This run uses the IHP SG13G2 PDK with a modified .lib file. The gates' delay, capacitance and power values were changed, so the results differ from those of the original IHP SG13G2. The other PDK files (.lef, .gds, wire RC) are unchanged.

### src/rtl/capture_sequencer.sv
// rtl/capture_sequencer.sv - frame capture sequencer: arms on start, streams N frames of pixels to a sink
module capture_sequencer #(
    parameter int          HTOTAL   = 800,
    parameter int          VTOTAL   = 525,
    parameter bit          HSYNCPOL = 1'b0,
    parameter bit          VSYNCPOL = 1'b0,
    parameter logic [7:0]  SYNCGREY = 8'h40,
    parameter int          NFW      = 8
) (
    input  logic            clk,
    input  logic            rst_n,
    input  logic            start,
    input  logic            abort,
    input  logic [NFW-1:0]  nframes,
    input  logic [10:0]     hc,
    input  logic [10:0]     vc,
    input  logic [7:0]      r,
    input  logic [7:0]      g,
    input  logic [7:0]      b,
    input  logic            hsync,
    input  logic            vsync,
    output logic [23:0]     pix_data,
    output logic            pix_valid,
    input  logic            pix_ready,
    output logic            pix_eof,
    output logic [NFW-1:0]  frame_cnt,
    output logic            busy,
    output logic            done,
    output logic            overrun
);

    typedef enum logic [1:0] {S_IDLE, S_ARM, S_CAPT, S_DONE} state_t;

    localparam logic [10:0] HLAST = 11'(HTOTAL - 1);
    localparam logic [10:0] VLAST = 11'(VTOTAL - 1);

    state_t         state_q, state_d;
    logic [NFW-1:0] nframes_q, nframes_d;
    logic [NFW-1:0] frame_cnt_q, frame_cnt_d;
    logic           overrun_q, overrun_d;
    logic           pix_valid_q, pix_valid_d;
    logic           pix_eof_q, pix_eof_d;
    logic [23:0]    pix_data_q, pix_data_d;
    logic           busy_q, busy_d;
    logic           done_q, done_d;

    logic           eof_pos;
    logic           insync;
    logic [NFW-1:0] cnt_inc;

    assign eof_pos = (hc == HLAST) && (vc == VLAST);
    assign insync  = (hsync == HSYNCPOL) || (vsync == VSYNCPOL);
    assign cnt_inc = frame_cnt_q + NFW'(1);

    always_comb begin
        state_d     = state_q;
        nframes_d   = nframes_q;
        frame_cnt_d = frame_cnt_q;
        overrun_d   = overrun_q;
        pix_valid_d = pix_valid_q;
        pix_eof_d   = pix_eof_q;
        pix_data_d  = pix_data_q;

        case (state_q)
            S_IDLE: begin
                if (start && (nframes != '0)) begin
                    state_d     = S_ARM;
                    nframes_d   = nframes;
                    frame_cnt_d = '0;
                    overrun_d   = 1'b0;
                end
            end
            S_ARM: begin
                if (eof_pos) state_d = S_CAPT;
            end
            S_CAPT: begin
                if (eof_pos) begin
                    frame_cnt_d = cnt_inc;
                    if (cnt_inc == nframes_q) state_d = S_DONE;
                end
            end
            S_DONE:  state_d = S_IDLE;
            default: state_d = S_IDLE;
        endcase

        // Single-entry output register: a stalled sink keeps the held pixel, new ones are lost.
        if (pix_valid_q && pix_ready) begin
            pix_valid_d = 1'b0;
            pix_eof_d   = 1'b0;
        end
        if (state_q == S_CAPT) begin
            if (!pix_valid_q || pix_ready) begin
                pix_valid_d = 1'b1;
                pix_eof_d   = eof_pos;
                pix_data_d  = insync ? {3{SYNCGREY}} : {r, g, b};
            end else begin
                overrun_d = 1'b1;
            end
        end

        // Abort wins over everything, but leaves the counters readable.
        if (abort) begin
            state_d     = S_IDLE;
            nframes_d   = nframes_q;
            frame_cnt_d = frame_cnt_q;
            overrun_d   = overrun_q;
            pix_valid_d = 1'b0;
            pix_eof_d   = 1'b0;
        end

        busy_d = (state_d == S_ARM) || (state_d == S_CAPT);
        done_d = (state_q == S_DONE) && !abort;
    end

    always_ff @(posedge clk or negedge rst_n) begin
        if (!rst_n) begin
            state_q     <= S_IDLE;
            nframes_q   <= '0;
            frame_cnt_q <= '0;
            overrun_q   <= 1'b0;
            pix_valid_q <= 1'b0;
            pix_eof_q   <= 1'b0;
            pix_data_q  <= '0;
            busy_q      <= 1'b0;
            done_q      <= 1'b0;
        end else begin
            state_q     <= state_d;
            nframes_q   <= nframes_d;
            frame_cnt_q <= frame_cnt_d;
            overrun_q   <= overrun_d;
            pix_valid_q <= pix_valid_d;
            pix_eof_q   <= pix_eof_d;
            pix_data_q  <= pix_data_d;
            busy_q      <= busy_d;
            done_q      <= done_d;
        end
    end

    assign pix_data  = pix_data_q;
    assign pix_valid = pix_valid_q;
    assign pix_eof   = pix_eof_q;
    assign frame_cnt = frame_cnt_q;
    assign busy      = busy_q;
    assign done      = done_q;
    assign overrun   = overrun_q;

endmodule

### config.mk
export PLATFORM = ihp-sg13g2
export DESIGN_NAME = capture_sequencer
export DESIGN_NICKNAME = d
export VERILOG_FILES = /design/src/rtl/capture_sequencer.sv
export SDC_FILE = /design/constraint.sdc
export NUM_CORES = 1
export LEC_CHECK = 0
export ABC_AREA = 0
export BUFFER_PORTS_ARGS = -buffer_cell sg13g2_buf_2
export CAP_MARGIN = 40
export CORE_UTILIZATION = 54
export DETAILED_ROUTE_END_ITERATION = 16
export LIB_FILES = /design/modified/sg13g2_stdcell_typ_1p20V_25C.lib
export PLACE_DENSITY = 0.87
export RECOVER_POWER = 25
export SLEW_MARGIN = 20
export SYNTH_ARGS = -nofsm -noshare
export SYNTH_HDL_FRONTEND = slang
export SYNTH_SLANG_ARGS = --single-unit
### constraint.sdc
create_clock -name clk -period 1.3 [get_ports clk]
set_input_delay 0.26 -clock clk [delete_from_list [all_inputs] [get_ports clk]]
set_output_delay 0.26 -clock clk [all_outputs]
set_load 0.02 [all_outputs]
### ihp-sg13g2_excerpts/config.mk
# Excerpt of ihp-sg13g2/config.mk
# A value set with ?= is a default, which the design's own settings replace.
export DONT_USE_CELLS += \
sg13g2_lgcp_1 \
sg13g2_sighold \
sg13g2_slgcp_1 \
sg13g2_dfrbp_2
export IO_PLACER_V ?= Metal2
export IO_PLACER_H ?= Metal3
export CORE_MARGIN ?= 17.5
export PLACE_DENSITY ?= 0.65
export MIN_ROUTING_LAYER    ?= Metal2
export MAX_ROUTING_LAYER    ?= Metal5
### ihp-sg13g2_excerpts/tech.lef
# Excerpt of ihp-sg13g2/lef/sg13g2_tech.lef
LAYER Metal1
  TYPE ROUTING ;
  DIRECTION HORIZONTAL ;
  PITCH 0.42 ;
  WIDTH 0.16 ;
END Metal1
LAYER Metal2
  TYPE ROUTING ;
  DIRECTION VERTICAL ;
  PITCH 0.48 ;
  WIDTH 0.20 ;
END Metal2
LAYER Metal3
  TYPE ROUTING ;
  DIRECTION HORIZONTAL ;
  PITCH 0.42 ;
  WIDTH 0.20 ;
END Metal3
LAYER Metal4
  TYPE ROUTING ;
  DIRECTION VERTICAL ;
  PITCH 0.48 ;
  WIDTH 0.20 ;
END Metal4
LAYER Metal5
  TYPE ROUTING ;
  DIRECTION HORIZONTAL ;
  PITCH 0.42 ;
  WIDTH 0.20 ;
END Metal5
# Excerpt of ihp-sg13g2/lef/sg13g2_stdcell.lef
SITE CoreSite
  CLASS CORE ;
  SIZE 0.48 BY 3.78 ;
END CoreSite
### ihp-sg13g2_excerpts/setRC.tcl
# Excerpt of ihp-sg13g2/setRC.tcl
# kohm/um and pF/um, for estimates until the routed wires are extracted.
set_layer_rc -layer Metal2 -resistance 2.53519E-03 -capacitance 1.69121E-04
set_layer_rc -layer Metal3 -resistance 1.54329E-03 -capacitance 1.82832E-04
set_layer_rc -layer Metal4 -resistance 6.31424E-04 -capacitance 1.66454E-04
set_layer_rc -layer Metal5 -resistance 6.84051E-04 -capacitance 8.57431E-05
set_wire_rc -signal -resistance 2.07259E-03 -capacitance 1.73072E-04
set_wire_rc -clock -resistance 2.48603E-03 -capacitance 1.44812E-04
### ihp-sg13g2_excerpts/modified/cells.lib
/* modified .lib (not the original values) */
/* An excerpt, not the whole library; the values are the modified ones that the flow read. It holds,
   for a selection of cell families, the type with the most instances after synthesis of the first
   run. It also covers part of the worst setup path after synthesis of the first run. Delay tables
   are given for some arcs of that path, cut to the rows and columns near its slews and loads. The
   other tables are samples, cut to their first index points. Other cells, attributes and tables are
   omitted. */
/* /design/modified/sg13g2_stdcell_typ_1p20V_25C.lib (modified) */
library (sg13g2_stdcell_typ_1p20V_25C) {
  delay_model : table_lookup;
  capacitive_load_unit (1,pf);
  leakage_power_unit : "1pW";
  time_unit : "1ns";
  voltage_unit : "1V";
  nom_voltage : 1.2;
  power_lut_template (POWER_7x7ds1) {
    variable_1 : input_transition_time;
    variable_2 : total_output_net_capacitance;
  }
  lu_table_template (TIMING_DELAY_7x7ds1) {
    variable_1 : input_net_transition;
    variable_2 : total_output_net_capacitance;
  }
  power_lut_template (passive_POWER_7x1ds1) {
    variable_1 : input_transition_time;
  }
  cell (sg13g2_a21oi_1) {
    area : 9.072;
    cell_leakage_power : 175.15;
    pin (Y) {
      direction : "output";
      function : "!((A1*A2)+B1)";
      timing () {
        related_pin : "A1";
        timing_sense : negative_unate;
        timing_type : combinational;
        cell_rise (TIMING_DELAY_7x7ds1) {
          index_1 ("0.0186, 0.0966");
          index_2 ("0.001, 0.0234, 0.039");
          values ( \
            "0.0239242, 0.0911385, 0.137055", \
            "0.0370504, 0.107693, 0.153826" \
          );
        }
      }
    }
    pin (A1) {
      direction : "input";
      capacitance : 0.00301392;
    }
    pin (A2) {
      direction : "input";
      capacitance : 0.00304949;
    }
    pin (B1) {
      direction : "input";
      capacitance : 0.00287829;
    }
  }
  cell (sg13g2_and2_1) {
    area : 9.072;
    cell_leakage_power : 282.101;
    pin (X) {
      direction : "output";
      function : "(A*B)";
    }
    pin (A) {
      direction : "input";
      capacitance : 0.00244086;
    }
    pin (B) {
      direction : "input";
      capacitance : 0.00243468;
    }
  }
  cell (sg13g2_and3_1) {
    area : 12.7008;
    pin (X) {
      direction : "output";
      function : "(A*B*C)";
      timing () {
        related_pin : "C";
        timing_sense : positive_unate;
        timing_type : combinational;
        cell_rise (TIMING_DELAY_7x7ds1) {
          index_1 ("0.0186, 0.0966");
          index_2 ("0.001, 0.0234");
          values ( \
            "0.0792838, 0.137309", \
            "0.10164, 0.160168" \
          );
        }
      }
    }
    pin (A) {
      direction : "input";
      capacitance : 0.00243429;
    }
    pin (B) {
      direction : "input";
      capacitance : 0.00241383;
    }
    pin (C) {
      direction : "input";
      capacitance : 0.00242158;
    }
  }
  cell (sg13g2_and4_1) {
    area : 14.5152;
    pin (X) {
      direction : "output";
      function : "(A*B*C*D)";
      timing () {
        related_pin : "B";
        timing_sense : positive_unate;
        timing_type : combinational;
        cell_fall (TIMING_DELAY_7x7ds1) {
          index_1 ("0.0186, 0.0966, 0.174");
          index_2 ("0.001, 0.0234");
          values ( \
            "0.0531508, 0.0975621", \
            "0.0820289, 0.127226", \
            "0.101218, 0.147728" \
          );
        }
      }
      timing () {
        related_pin : "D";
        timing_sense : positive_unate;
        timing_type : combinational;
        cell_rise (TIMING_DELAY_7x7ds1) {
          index_1 ("0.0186, 0.0966");
          index_2 ("0.001, 0.0234");
          values ( \
            "0.107545, 0.171337", \
            "0.129067, 0.193153" \
          );
        }
      }
    }
    pin (A) {
      direction : "input";
      capacitance : 0.00227498;
    }
    pin (B) {
      direction : "input";
      capacitance : 0.00239596;
    }
    pin (C) {
      direction : "input";
      capacitance : 0.00239154;
    }
    pin (D) {
      direction : "input";
      capacitance : 0.00239918;
    }
  }
  cell (sg13g2_buf_1) {
    area : 7.2576;
    cell_leakage_power : 136.793;
    pin (X) {
      direction : "output";
      function : "A";
      timing () {
        related_pin : "A";
        timing_sense : positive_unate;
        timing_type : combinational;
        cell_rise (TIMING_DELAY_7x7ds1) {
          index_1 ("0.0186, 0.0966, 0.174");
          index_2 ("0.001, 0.0234, 0.039");
          values ( \
            "0.0462218, 0.107243, 0.147769", \
            "0.0771661, 0.138782, 0.179374", \
            "0.0965228, 0.158824, 0.199339" \
          );
        }
      }
    }
    pin (A) {
      direction : "input";
      capacitance : 0.00162964;
    }
  }
  cell (sg13g2_dfrbpq_1) {
    area : 48.9888;
    cell_leakage_power : 1077.19;
    pin (Q) {
      direction : "output";
      function : "IQ";
      timing () {
        related_pin : "CLK";
        timing_sense : non_unate;
        timing_type : rising_edge;
        cell_rise (TIMING_DELAY_7x7ds1) {
          index_1 ("0.0186, 0.0966, 0.174");
          index_2 ("0.001, 0.0234");
          values ( \
            "0.0953503, 0.135149", \
            "0.118269, 0.158418", \
            "0.133927, 0.174003" \
          );
        }
      }
    }
    pin (CLK) {
      direction : "input";
      capacitance : 0.00213265;
      internal_power () {
        rise_power (passive_POWER_7x1ds1) {
          index_1 ("0.0186, 0.0966, 0.174");
          values ( \
            "0.0138085, 0.0133256, 0.0133586" \
          );
        }
      }
    }
    pin (D) {
      direction : "input";
      capacitance : 0.00109311;
    }
    pin (RESET_B) {
      direction : "input";
      capacitance : 0.00391673;
    }
    ff (IQ,IQN) {
      clear : "RESET_B'";
      clocked_on : "CLK";
      next_state : "D";
    }
  }
  cell (sg13g2_inv_1) {
    area : 5.4432;
    cell_leakage_power : 113.406;
    pin (Y) {
      direction : "output";
      function : "!(A)";
      timing () {
        related_pin : "A";
        timing_sense : negative_unate;
        timing_type : combinational;
        cell_rise (TIMING_DELAY_7x7ds1) {
          index_1 ("0.0186, 0.0966, 0.174");
          index_2 ("0.001, 0.0234");
          values ( \
            "0.0127501, 0.0526361", \
            "0.0246967, 0.078975", \
            "0.0306648, 0.0998386" \
          );
        }
      }
    }
    pin (A) {
      direction : "input";
      capacitance : 0.00283878;
    }
  }
  cell (sg13g2_mux2_1) {
    area : 18.144;
    cell_leakage_power : 551.799;
    pin (X) {
      direction : "output";
      function : "(!S*A0)+(S*A1)";
      timing () {
        related_pin : "A0";
        timing_sense : positive_unate;
        timing_type : combinational;
        cell_rise (TIMING_DELAY_7x7ds1) {
          index_1 ("0.0186, 0.0966, 0.174");
          index_2 ("0.001, 0.0234");
          values ( \
            "0.0396589, 0.0751092", \
            "0.0574862, 0.0931036", \
            "0.0696176, 0.105683" \
          );
        }
      }
    }
    pin (A0) {
      direction : "input";
      capacitance : 0.00222444;
    }
    pin (A1) {
      direction : "input";
      capacitance : 0.00230769;
    }
    pin (S) {
      direction : "input";
      capacitance : 0.00404025;
    }
  }
  cell (sg13g2_nand2_1) {
    area : 7.2576;
    cell_leakage_power : 185.24;
    pin (Y) {
      direction : "output";
      function : "!(A*B)";
      internal_power () {
        related_pin : "B";
        rise_power (POWER_7x7ds1) {
          index_1 ("0.0186, 0.0966");
          index_2 ("0.001, 0.0234");
          values ( \
            "0.00212915, 0.00229019", \
            "0.00196264, 0.0021416" \
          );
        }
      }
    }
    pin (A) {
      direction : "input";
      capacitance : 0.00251076;
    }
    pin (B) {
      direction : "input";
      capacitance : 0.00259096;
    }
  }
  cell (sg13g2_nand4_1) {
    area : 10.8864;
    pin (Y) {
      direction : "output";
      function : "!(A*B*C*D)";
      timing () {
        related_pin : "A";
        timing_sense : negative_unate;
        timing_type : combinational;
        cell_fall (TIMING_DELAY_7x7ds1) {
          index_1 ("0.0186, 0.0966, 0.174");
          index_2 ("0.001, 0.0234, 0.039");
          values ( \
            "0.0314282, 0.129916, 0.197293", \
            "0.0458061, 0.148226, 0.215856", \
            "0.0559367, 0.16651, 0.234566" \
          );
        }
      }
    }
    pin (A) {
      direction : "input";
      capacitance : 0.0024978;
    }
    pin (B) {
      direction : "input";
      capacitance : 0.002619;
    }
    pin (C) {
      direction : "input";
      capacitance : 0.00263529;
    }
    pin (D) {
      direction : "input";
      capacitance : 0.00260943;
    }
  }
  cell (sg13g2_nor2_1) {
    area : 7.2576;
    cell_leakage_power : 110.288;
    pin (Y) {
      direction : "output";
      function : "!(A+B)";
    }
    pin (A) {
      direction : "input";
      capacitance : 0.00288865;
    }
    pin (B) {
      direction : "input";
      capacitance : 0.00277311;
    }
  }
  cell (sg13g2_nor4_2) {
    area : 21.7728;
    pin (Y) {
      direction : "output";
      function : "!(A+B+C+D)";
      timing () {
        related_pin : "A";
        timing_sense : negative_unate;
        timing_type : combinational;
        cell_rise (TIMING_DELAY_7x7ds1) {
          index_1 ("0.0186, 0.0966");
          index_2 ("0.001, 0.0468");
          values ( \
            "0.0667224, 0.231668", \
            "0.081996, 0.247272" \
          );
        }
      }
    }
    pin (A) {
      direction : "input";
      capacitance : 0.00547094;
    }
    pin (B) {
      direction : "input";
      capacitance : 0.0054313;
    }
    pin (C) {
      direction : "input";
      capacitance : 0.00538846;
    }
    pin (D) {
      direction : "input";
      capacitance : 0.00525727;
    }
  }
  cell (sg13g2_o21ai_1) {
    area : 9.072;
    cell_leakage_power : 174.763;
    pin (Y) {
      direction : "output";
      function : "!((A1+A2)*B1)";
      timing () {
        related_pin : "A1";
        timing_sense : negative_unate;
        timing_type : combinational;
        cell_rise (TIMING_DELAY_7x7ds1) {
          index_1 ("0.0186, 0.0966, 0.174");
          index_2 ("0.001, 0.0234");
          values ( \
            "0.0360944, 0.120759", \
            "0.0514881, 0.138257", \
            "0.0614974, 0.153233" \
          );
        }
      }
      internal_power () {
        related_pin : "B1";
        rise_power (POWER_7x7ds1) {
          index_1 ("0.0186, 0.0966, 0.174");
          index_2 ("0.001, 0.0234, 0.039");
          values ( \
            "0.00238207, 0.00310443, 0.00309371", \
            "0.00216635, 0.00277245, 0.00282726", \
            "0.00237491, 0.00256898, 0.00276077" \
          );
        }
      }
    }
    pin (A1) {
      direction : "input";
      capacitance : 0.00279839;
    }
    pin (A2) {
      direction : "input";
      capacitance : 0.0027727;
    }
    pin (B1) {
      direction : "input";
      capacitance : 0.00266399;
    }
  }
  cell (sg13g2_or2_1) {
    area : 9.072;
    cell_leakage_power : 209.109;
    pin (X) {
      direction : "output";
      function : "(A+B)";
    }
    pin (A) {
      direction : "input";
      capacitance : 0.00234531;
    }
    pin (B) {
      direction : "input";
      capacitance : 0.00218226;
    }
  }
  cell (sg13g2_or4_1) {
    area : 14.5152;
    pin (X) {
      direction : "output";
      function : "(A+B+C+D)";
      timing () {
        related_pin : "D";
        timing_sense : positive_unate;
        timing_type : combinational;
        cell_fall (TIMING_DELAY_7x7ds1) {
          index_1 ("0.0186, 0.0966");
          index_2 ("0.001, 0.0234, 0.039");
          values ( \
            "0.128052, 0.206969, 0.245095", \
            "0.151584, 0.230823, 0.268603" \
          );
        }
      }
    }
    pin (A) {
      direction : "input";
      capacitance : 0.00245846;
    }
    pin (B) {
      direction : "input";
      capacitance : 0.00237229;
    }
    pin (C) {
      direction : "input";
      capacitance : 0.00234117;
    }
    pin (D) {
      direction : "input";
      capacitance : 0.00226318;
    }
  }
  cell (sg13g2_xnor2_1) {
    area : 14.5152;
    cell_leakage_power : 463.545;
    pin (Y) {
      direction : "output";
      function : "!(A^B)";
      timing () {
        related_pin : "A";
        timing_sense : non_unate;
        timing_type : combinational;
        cell_rise (TIMING_DELAY_7x7ds1) {
          index_1 ("0.0186, 0.0966");
          index_2 ("0.001, 0.0234");
          values ( \
            "0.0288299, 0.0987999", \
            "0.043427, 0.115849" \
          );
        }
      }
    }
    pin (A) {
      direction : "input";
      capacitance : 0.00584666;
    }
    pin (B) {
      direction : "input";
      capacitance : 0.00529184;
    }
  }
}
The following results are with the modified .lib, not the original.
; Cells and area after synthesis of the first run, for the excerpt's cell types
[synth_cells_by_type]
columns = lib_cell, n, total_area_um2
row1 = nand2_1, 52, 377.4
row2 = dfrbpq_1, 47, 2302.5
row3 = o21ai_1, 38, 344.7
row4 = nor2_1, 12, 87.1
row5 = buf_1, 10, 72.6
row6 = mux2_1, 8, 145.2
row7 = xnor2_1, 7, 101.6
row8 = a21oi_1, 7, 63.5
row9 = inv_1, 6, 32.7
row10 = nand4_1, 4, 43.5
row11 = or2_1, 4, 36.3
row12 = and2_1, 3, 27.2
row13 = and4_1, 2, 29.0
row14 = nor4_2, 1, 21.8
row15 = or4_1, 1, 14.5
row16 = and3_1, 1, 12.7
row17 = other types (13), 49, 511.5
row18 = total, 252, 4223.8

; Slew, load and delay along the worst setup path after synthesis of the first run
; OpenSTA, ideal clock, no wires.
[synth_path_start]
path_kind = input -> register
input_arrival_ns = 0.2600
[synth_arcs]
columns = lib_cell, pins, edges, input_transition_ns, load_pF, arc_delay_ns, t_out_ns
row1 = nor4_2, A to Y, fall to rise, 0.0000, 0.0024, 0.0683, 0.3283
row2 = and4_1, D to X, rise to rise, 0.0499, 0.0106, 0.1436, 0.4719
row3 = and3_1, C to X, rise to rise, 0.0521, 0.0082, 0.1077, 0.5796
row4 = nand4_1, A to Y, rise to fall, 0.0419, 0.0022, 0.0409, 0.6205
row5 = or4_1, D to X, fall to fall, 0.0368, 0.0054, 0.1490, 0.7694
row6 = and4_1, B to X, fall to fall, 0.0452, 0.0011, 0.0632, 0.8326
[synth_capture]
arrival_time_ns = 0.8326
required_ns = 1.2294
setup_slack_ns = 0.3967

The following results are with the modified .lib, not the original.
==> flow_summary.toml, run 1 <==
[status]
status = "finished, final reports clean"

[layout]
final_nets = 429
drive_above_1_share_pct = 29.4
syn_to_final_growth_pct = 24.7
n_antenna_cell = 0

[min_path]
hold_path_end = "pix_data[16]"
hold_path.class = "flop to flop"
hold-path-cell-count = 2
hp-start = "pix_data[16]"

[yosys]
synthDistinctLibCells = 29
ys_seq_area_share_pct = 54.5
synth_warnings = 1
syn_area_sq_um = 4220
syn_inst = 252
synth_flop_cell = "dfrbpq_1"
syn_avg_cell_area_sq_um = 16.8
ys_ff_latch = 47
synth_nets = 313

[worst_setup_path]
critPathKind = "flop to flop"
worstPathCellList = "nand3_1, or2_1, nor2_2, xnor2_1, or4_1, and4_1"
critical_path.startpoint = "frame_cnt[2]"
worst_setup_path_end_kind = "flop"
cp.arrival_ns = 0.99
setup.worst_path.start_class = "flop"
r2r-end = "busy"
ff2ff_setup_slack_ns = 0.43
path_max_fanout = 6
reg2reg_depth = 6
cp.required_ns = 1.42
critPathMaxStageDelay_ns = 0.18
r2r-start = "frame_cnt[2]"
cp_slowest_cell = "or4_1"

[placement]
port_buffers = 97
gp_congestion = 0.598
dp_hpwl_microns = 7410

[timing]
drv_slew = 0
fin_setup_tns_ns = 0
fin_skew_ns = 0.00538
period_needed_ns = 0.868
hold_viol = 0
maxClockFrequency_mhz = 1150
worstMarginPinSlew_ns = 0.199
rsz0062_at_grt = "no"
fin_crit_sh_pct = 66.8
fanout_violations = 0
finalSetupViolCount = 0
hold_slack_ns = 0.157
relSlewSlack_pct = 92.1

[clocking]
cts_setup_buffers = 0
clockBufferDepth = 2
insertion_delay_ns = 0.19
hold_buffers = 0
cts-resized-gates = 0
clk_pin_slew_ns = 0.04
htreeDepth = 3
cts-root-buf = "buf_4"
clock_sinks = 47
cts_tree = "built"
cts_buffers = 9

[global_routing]
grt_pass1_wl_microns = 14000
use_metal3_pct = 11.8
grt-ovfl-total = 0
gr-max-usage-layer = "Metal2"
grt_start_max_net_pins = 9
metal4_usage_pct = 0
grt.metal2_usage_pct = 22.8
grt_usage_pct = 8.27
antenna_found_initial = 0
grt_pass1_vias = 2117

[drt]
finalWirelength_microns = 8990
drt-initial-drc-count = 143
wl_metal4_microns = 283
metal3WireLength_microns = 3660
routed_via_density = 5.57
ant_nets = 0
wl_per_cell_microns = 24.5
vias = 2046
drt-metal2-wl_microns = 5040
first_pass_iters = 4
drc = 0

[floorplanning]
die_area_sq_um = 15200
num_io_pins = 98
start_util_pct = 55.3
rows = 23
tap_cells = 0
die_h_microns = 123
die_w_microns = 123
core-area_sq_um = 7640

[pwr]
ir_drop_v = 0.00649
powerDensity_nw_per_um2 = 644
leakage_uw = 0.384

[flow_run]
cap_violations = 0
## registers in the layout, summed over array words and instances, names as in the netlist
name and flops:
nframes_q 8, overrun 1, state_q 2, pix_eof 1, pix_data 24, pix_valid 1, frame_cnt 8, done 1
busy 1
## metal layers
layer,up-vias,share of wire (%)
Metal1,1116,-
Metal5,-,0
Metal2,893,56
Metal4,0,3.1
Metal3,37,41
## Yosys cell counts (7+ instances only)
library cell / instances / area [sq um]
a21oi_1: 7 / 63.5
buf_1: 10 / 72.6
dfrbpq_1: 47 / 2300
mux2_1: 8 / 145
nand2_1: 52 / 377
nand2b_1: 12 / 109
nor2_1: 12 / 87.1
nor2b_1: 8 / 72.6
o21ai_1: 38 / 345
xnor2_1: 7 / 102
## stage by stage
step / total power (uW) / instances / instance area (sq um) / util [%] / setup WS [ns]
2_1_floorplan: 2680 / 252 / 4220 / - / 0.397
3_3_place_gp: 2790 / 357 / 5130 / 67.1 / 0.302
3_5_place_dp: 2800 / 357 / 5130 / 67.1 / 0.271
4_1_cts: 3400 / 367 / 5270 / 69.0 / 0.427
5_1_grt: 3480 / 367 / 5270 / 68.9 / 0.352
6_report: 3390 / 367 / 5270 / 68.9 / 0.432
## layout make-up
cell class | instances | area (sq um)
clock buffer | 10 | 140
multi-input combinational | 184 | 1750
inverter | 6 | 32.7
sequential | 47 | 2300
timing repair buffer | 120 | 1050
fill | 368 | 2370
## cell families (layout without fill, tap and decap cells)
logic type | Yosys count | in the layout | synth area share [%]
AO/OA/AOI/OAI | 49 | 49 | 10.8
XOR/XNOR | 9 | 9 | 3.09
buffers and inverters | 21 | 136 | 4.17
flip-flops | 47 | 47 | 54.5
multiplexers | 8 | 8 | 3.44
AND/OR/NAND/NOR | 118 | 118 | 24.0
## worst max-delay path, delay by kind of cell (launching register included)
kind | cells | cell delay, ns
and+or+nand+nor | 5 | 0.59
DFF | 1 | 0.15
xor gates and xnor gates | 1 | 0.05
## worst max path at each step
| stage | to | slack, ns | depth (start not counted) |
|---|---|---|---|
| after floorplan | busy | 0.40 | 6 |
| after global placement | busy | 0.30 | 7 |
| after detailed placement | busy | 0.27 | 7 |
| after CTS | frame_cnt[0] | 0.43 | 2 |
| after global routing | busy | 0.35 | 6 |
| final | busy | 0.43 | 6 |
## cell usage in the layout, fill, tap and decap left out
cell type,netlist,routed
buf_2,2,97
nand2_1,52,52
dfrbpq_1,47,47
o21ai_1,38,38
buf_1,10,24
nor2_1,12,12
nand2b_1,12,12
buf_4,2,9
nor2b_1,8,8
mux2_1,8,8
a21oi_1,7,7
xnor2_1,7,7
nor4_1,6,6
inv_1,6,6
nand3_1,6,6
nand4_1,4,4
or2_1,4,4
a22oi_1,3,3
nor3_1,3,3
and2_1,3,3
and4_1,2,2
xor2_1,2,2
nand3b_1,2,2
nor4_2,1,1
a221oi_1,1,1
nor2_2,1,1
and3_1,1,1
or4_1,1,1
## power breakdown
group          total (uW)  internal (uW)  switching [uW]
Clock                 612            363             250
Combinational         232            147            85.2
Sequential           2550           2520            27.8
Total                3390           3030             363
Power figures use the tool's default switching activity.
==> run 2, diff against run 1 <==
- ABC_AREA: 0 -> 1
- CORE_UTILIZATION: 54 -> 50
- PLACE_DENSITY: 0.87 -> 0.82
- clock period: 1.3 -> 0.9 ns (I/O delays scaled with it)
The following results are with the modified .lib, not the original.
==> run 2 against run 1 <==
Sequential power is 45% higher; area after synthesis fell by 0.52%; core utilization shrank 1.8 points.
==> flow_summary.toml, run 2 <==
[drt]
wl_per_cell_microns = 23.7
wl_metal4_microns = 284
drt-initial-drc-count = 162
drc = 0
ant_nets = 0
vias = 2211
routed_via_density = 5.61
finalWirelength_microns = 9320
metal3WireLength_microns = 3980
first_pass_iters = 4
drt-metal2-wl_microns = 5060

[worst_setup_path]
critPathKind = "flop to flop"
crit_family = "simple AND/OR/NAND/NOR gates"
critical_path.startpoint = "frame_cnt[0]"
setup.worst_path.start_class = "flop"
r2r-start = "frame_cnt[0]"
cp.required_ns = 1.02
path_max_fanout = 7
critPathMaxStageDelay_ns = 0.15
critPathBufInv = 0
cp.arrival_ns = 0.88
worst_setup_path_end_kind = "flop"
cp.depth = 12
cp_slowest_cell = "dfrbpq_1"
worstPathCellList = "nand3_1, nor2b_2, nand3_1, nand2_1, nand2_2, nand2_1, nand2_2, nor2_1, nand3_1, nand2_1, nand3_1, nand2_1"
reg2reg_depth = 12

[layout]
fill_cells = 399
largest_reg_flops = 24
final_cell_mix = "99 x buf_2, 50 x inv_1, 47 x dfrbpq_1, 40 x o21ai_1, 36 x nand3_1"
n_antenna_cell = 0
layout_commonest_cell = "buf_2"
syn_to_final_growth_pct = 26.7
drive_above_1_share_pct = 29.4
area.sequential_sq_um = 2300
final_nets = 456
multi_input_area_sq_um = 1550

[yosys]
yosys-top-cells-count = "50 x inv_1, 47 x dfrbpq_1, 40 x o21ai_1"
synth_area_leaders = "dfrbpq_1 55%, o21ai_1 8.6%, nand3_1 7.8%"
ys_seq_area_share_pct = 54.8
syn_area_sq_um = 4200
synth_flop_cell = "dfrbpq_1"
yosys.area.top_type_share_pct = 54.8
syn_inst = 271
synth_nets = 332
synthDistinctLibCells = 21
ys_ff_latch = 47
yosysTopAreaCell = "dfrbpq_1"
synth_warnings = 1
syn_avg_cell_area_sq_um = 15.5
yosysMostFrequentCell = "inv_1"

[global_routing]
grt_pass1_wl_microns = 14800
grt_usage_pct = 8.42
antenna_found_initial = 0
grt_pass1_vias = 2316
grt-ovfl-total = 0
grt_start_max_net_pins = 9

[min_path]
hold-path-cell-count = 3
hold_path.class = "primary input to flop"
hp-start = "r[2]"

[timing]
finalSetupViolCount = 0
maxClockFrequency_mhz = 1330
fanout_violations = 0
hold_viol = 0
period_needed_ns = 0.752
hold_slack_ns = 0.0929
worstMarginPinSlew_ns = 0.176
rsz0062_at_grt = "no"
fin_crit_sh_pct = 83.5
fin_skew_ns = 0.00519
drv_slew = 0
fin_setup_tns_ns = 0
relSlewSlack_pct = 93.0

[clocking]
cts-root-buf = "buf_4"
hold_buffers = 0
cts_tree = "built"
clk_pin_slew_ns = 0.04
cts-resized-gates = 0
htreeDepth = 3
cts_setup_buffers = 0
cts_buffers = 9
clock_sinks = 47
insertion_delay_ns = 0.20
clockBufferDepth = 2

[placement]
port_buffers = 97
gp_congestion = 0.580
dp_hpwl_microns = 7810

[floorplanning]
core-area_sq_um = 7930
rows = 23
die_h_microns = 127
tap_cells = 0
num_io_pins = 98
die_area_sq_um = 16000
die_w_microns = 127
start_util_pct = 53.0

[flow_run]
cap_violations = 0

[status]
status = "finished, final reports clean"

[pwr]
ir_drop_v = 0.0130
powerDensity_nw_per_um2 = 936
leakage_uw = 0.416
[run 2: cell count changes after synthesis, moves of 4 or more]
cell      change
xnor2_1       -5
nand2b_1     -11
nand2_2       +6
nor2b_1       -6
nand4_1      +11
nand3_1      +30
nor4_1        -4
inv_1        +44
nand2_1      -25
or2_1         -4
[run 2: layout make-up]
cell class	instances	share of cell area (%)
sequential	47	43.3
multi-input combinational	165	29.0
timing repair buffer	122	20.0
inverter	50	5.11
clock buffer	10	2.62
[run 2: cell families after synthesis]
group / Yosys count / synth area share, %
buffers and inverters: 59 / 8.42
XOR/XNOR: 4 / 1.38
AO/OA/AOI/OAI: 48 / 10.5
AND/OR/NAND/NOR: 108 / 22.7
multiplexers: 5 / 2.16
flip-flops: 47 / 54.8
[run 2: power breakdown]
group / switching, uW / internal [uW]
Clock: 368 / 524
Sequential: 38.1 / 3670
Combinational: 167 / 213
Total: 573 / 4410
[run 2: worst register-to-register path, stage by stage (launching register included)]
cell      delay, ns
dfrbpq_1       0.15
nand3_1        0.10
nor2b_2        0.05
nand3_1        0.09
nand2_1        0.04
nand2_2        0.03
nand2_1        0.02
nand2_2        0.02
nor2_1         0.04
nand3_1        0.06
nand2_1        0.02
nand3_1        0.03
nand2_1        0.02
[run 2: worst paths after layout]
kind	endpoint	slack, ns
worst max-delay path	busy	0.15
worst min-delay path	pix_data[18]	0.09
worst max register to register	busy	0.15
worst min register to register	pix_data[2]	0.17
max in group asynchronous	pix_data[2]	0.34
min in group asynchronous	nframes_q[7]	0.20
[run 2: metrics by stage]
stage	power (uW)	util [%]	setup slack [ns]	area, sq um	instances
finish	4980	67.1	0.148	5320	394
detailed placement	4130	65.4	0.0728	5190	384
floorplan	3900	-	0.203	4200	271
CTS	5010	67.2	0.154	5330	394
global route	5140	67.1	0.0771	5320	394
global placement	4120	65.4	0.113	5190	384
[run 2: metal layers]
layer,up-vias,track usage (%),part of all wire (%)
Metal5,-,0,0
Metal3,50,13.1,43
Metal4,0,0.178,3.0
Metal1,1182,-,-
Metal2,979,21.4,54
==> run 3, diff against run 2 <==
- ABC_AREA: 1 -> 0
- clock period: 0.9 -> 0.8 ns (I/O delays scaled with it)
The following results are with the modified .lib, not the original.
==> run 3 against run 2 <==
Fmax shrank 1.0%; routed wire length grew 0.69%; first-iteration DRC count shrank 26%; non-clock buffer count grew 26; global-route usage shrank 0.36 points; final cell count grew 1.8%; core utilization grew 2.6 points; highest routed layer unchanged; count of clock-buffer cells in the layout grew 6; sequential share of layout area shrank 1.5 points; setup slack lost 0.11 ns; worst hold slack lost 0.026 ns; sequential power grew 12%.
==> flow_summary.toml, run 3 (same netlist as run 1, synthesis figures left out) <==
[status]
status = "finished, final reports clean"

[timing]
period_needed_ns = 0.760
relSlewSlack_pct = 93.3
fin_setup_tns_ns = 0
maxClockFrequency_mhz = 1320
hold_viol = 0
worstMarginPinSlew_ns = 0.167
fin_crit_sh_pct = 94.9
fin_skew_ns = 0.00630
drv_slew = 0
fin_ws_ns = 0.0405
finalSetupViolCount = 0
fanout_violations = 0

[floorplanning]
die_w_microns = 127
rows = 23
die_area_sq_um = 16100
die_h_microns = 127
core-area_sq_um = 7930
start_util_pct = 53.3
tap_cells = 0
num_io_pins = 98

[worst_setup_path]
ff2ff_setup_slack_ns = 0.04
cp.arrival_ns = 0.89
worstPathCellList = "nand3_1, or2_1, xnor2_1, nand4_1, or4_1, and4_1"
critPathMaxStageDelay_ns = 0.19
setup.worst_path.start_class = "flop"
r2r-start = "frame_cnt[1]"
cp_slowest_cell = "or4_1"
cp.required_ns = 0.93
path_max_fanout = 7
critPathKind = "flop to flop"
worst_setup_path_end_kind = "flop"
r2r-end = "busy"
reg2reg_depth = 6

[layout]
layout_commonest_cell = "buf_2"
final_cells = 401
n_antenna_cell = 0
final_cell_mix = "103 x buf_2, 52 x nand2_1, 52 x buf_1, 44 x dfrbpq_1, 38 x o21ai_1"
syn_to_final_growth_pct = 30.9
stdcell_area_sq_um = 5530
fill_cells = 391
final_nets = 457
drive_above_1_share_pct = 29.2
largest_reg_flops = 24

[drt]
drc = 0
finalWirelength_microns = 9390
first_pass_iters = 4
wl_per_cell_microns = 23.4
vias = 2177
routed_via_density = 5.43
ant_nets = 0
drt-initial-drc-count = 120

[global_routing]
grt_usage_pct = 8.07
grt_start_max_net_pins = 9
grt_pass1_wl_microns = 14100
antenna_found_initial = 0
grt_pass1_vias = 2274
grt-ovfl-total = 0

[placement]
port_buffers = 97
gp_congestion = 0.606
dp_cells = 376
placed_cell_area_sq_um = 5280
dp_hpwl_microns = 7670
post-place-ws_ns = -0.0835

[clocking]
htreeDepth = 3
clockBufferDepth = 2
insertion_delay_ns = 0.20
clock_sinks = 47
clk_pin_slew_ns = 0.04
cts_tree = "built"
cts-root-buf = "buf_4"
cts_buffers = 9

[pwr]
p_int_uw = 5040
combPwrFrac_pct = 6.8
power.total_uw = 5660
powerDensity_nw_per_um2 = 1020
ir_drop_v = 0.00897
p_sw_share_pct = 11.0
p_switching_uw = 622
clkPwrFrac_pct = 20.1
seq_power_share_pct = 73.1
leakage_uw = 0.388

[min_path]
hold-path-cell-count = 2
hp-start = "abort"
hold_path_end = "done"
hold_path.class = "primary input to flop"

[flow_run]
cap_violations = 0
==> run 3: cell types whose count changed in the layout (fill, tap and decap cells not counted), moves of 11 or more <==
| cell | change |
|---|---|
| inv_1 | -44 |
| nand3_1 | -30 |
| buf_1 | +28 |
| nand2_1 | +25 |
| nand2b_1 | +11 |
| nand4_1 | -11 |
==> run 3: what timing repair did <==
item                       CTS  global route
setup endpoints to repair    0             2
gates resized for setup      0             2
hold buffers                 0             0
setup buffers                0             9
==> run 3: layout make-up <==
class | count | area (sq um) | share of cell area, %
Clock buffer | 16 | 183 | 3.31
Inverter | 6 | 32.7 | 0.591
Multi-Input combinational cell | 184 | 1750 | 31.6
Sequential cell | 47 | 2310 | 41.7
Timing Repair Buffer | 148 | 1260 | 22.8
==> run 3: routing by layer <==
metal,wire length (microns),global-route usage (%),vias to the layer above
Metal5,0,0,-
Metal4,263,0,0
Metal3,4010,12.7,41
Metal2,5110,20.4,949
Metal1,-,-,1187
==> run 3: worst max path at each step <==
stage / start / end / slack, ns
2_1_floorplan: frame_cnt[0] / busy / 0.002
3_3_place_gp: vc[10] / busy / -0.06
3_5_place_dp: vc[10] / busy / -0.08
4_1_cts: frame_cnt[1] / busy / 0.02
5_1_grt: frame_cnt[1] / busy / -0.01
6_report: frame_cnt[1] / busy / 0.04
==> run 3: power by group through the flow <==
| stage | Sequential (uW) | Clock, uW | Combinational (uW) |
|---|---|---|---|
| floorplan | 4170 | 0 | 190 |
| global route | 4140 | 1250 | 423 |
| global placement | 4180 | 0 | 377 |
| finish | 4140 | 1140 | 387 |
| CTS | 4140 | 1160 | 389 |
| detailed placement | 4180 | 0 | 387 |
==> run 3: worst max-delay path, delay by kind of cell (launching register included) <==
family	cells	cell delay [ns]
xor gates and xnor gates	1	0.05
DFF	1	0.13
and+or+nand+nor	5	0.50
==> run 3: through the flow <==
stage               utilization, %  hold WS [ns]
global route                  69.7        0.0437
detailed placement            66.6         0.152
finish                        69.7        0.0664
CTS                           68.9        0.0599
global placement              66.6         0.150
floorplan                        -         0.161
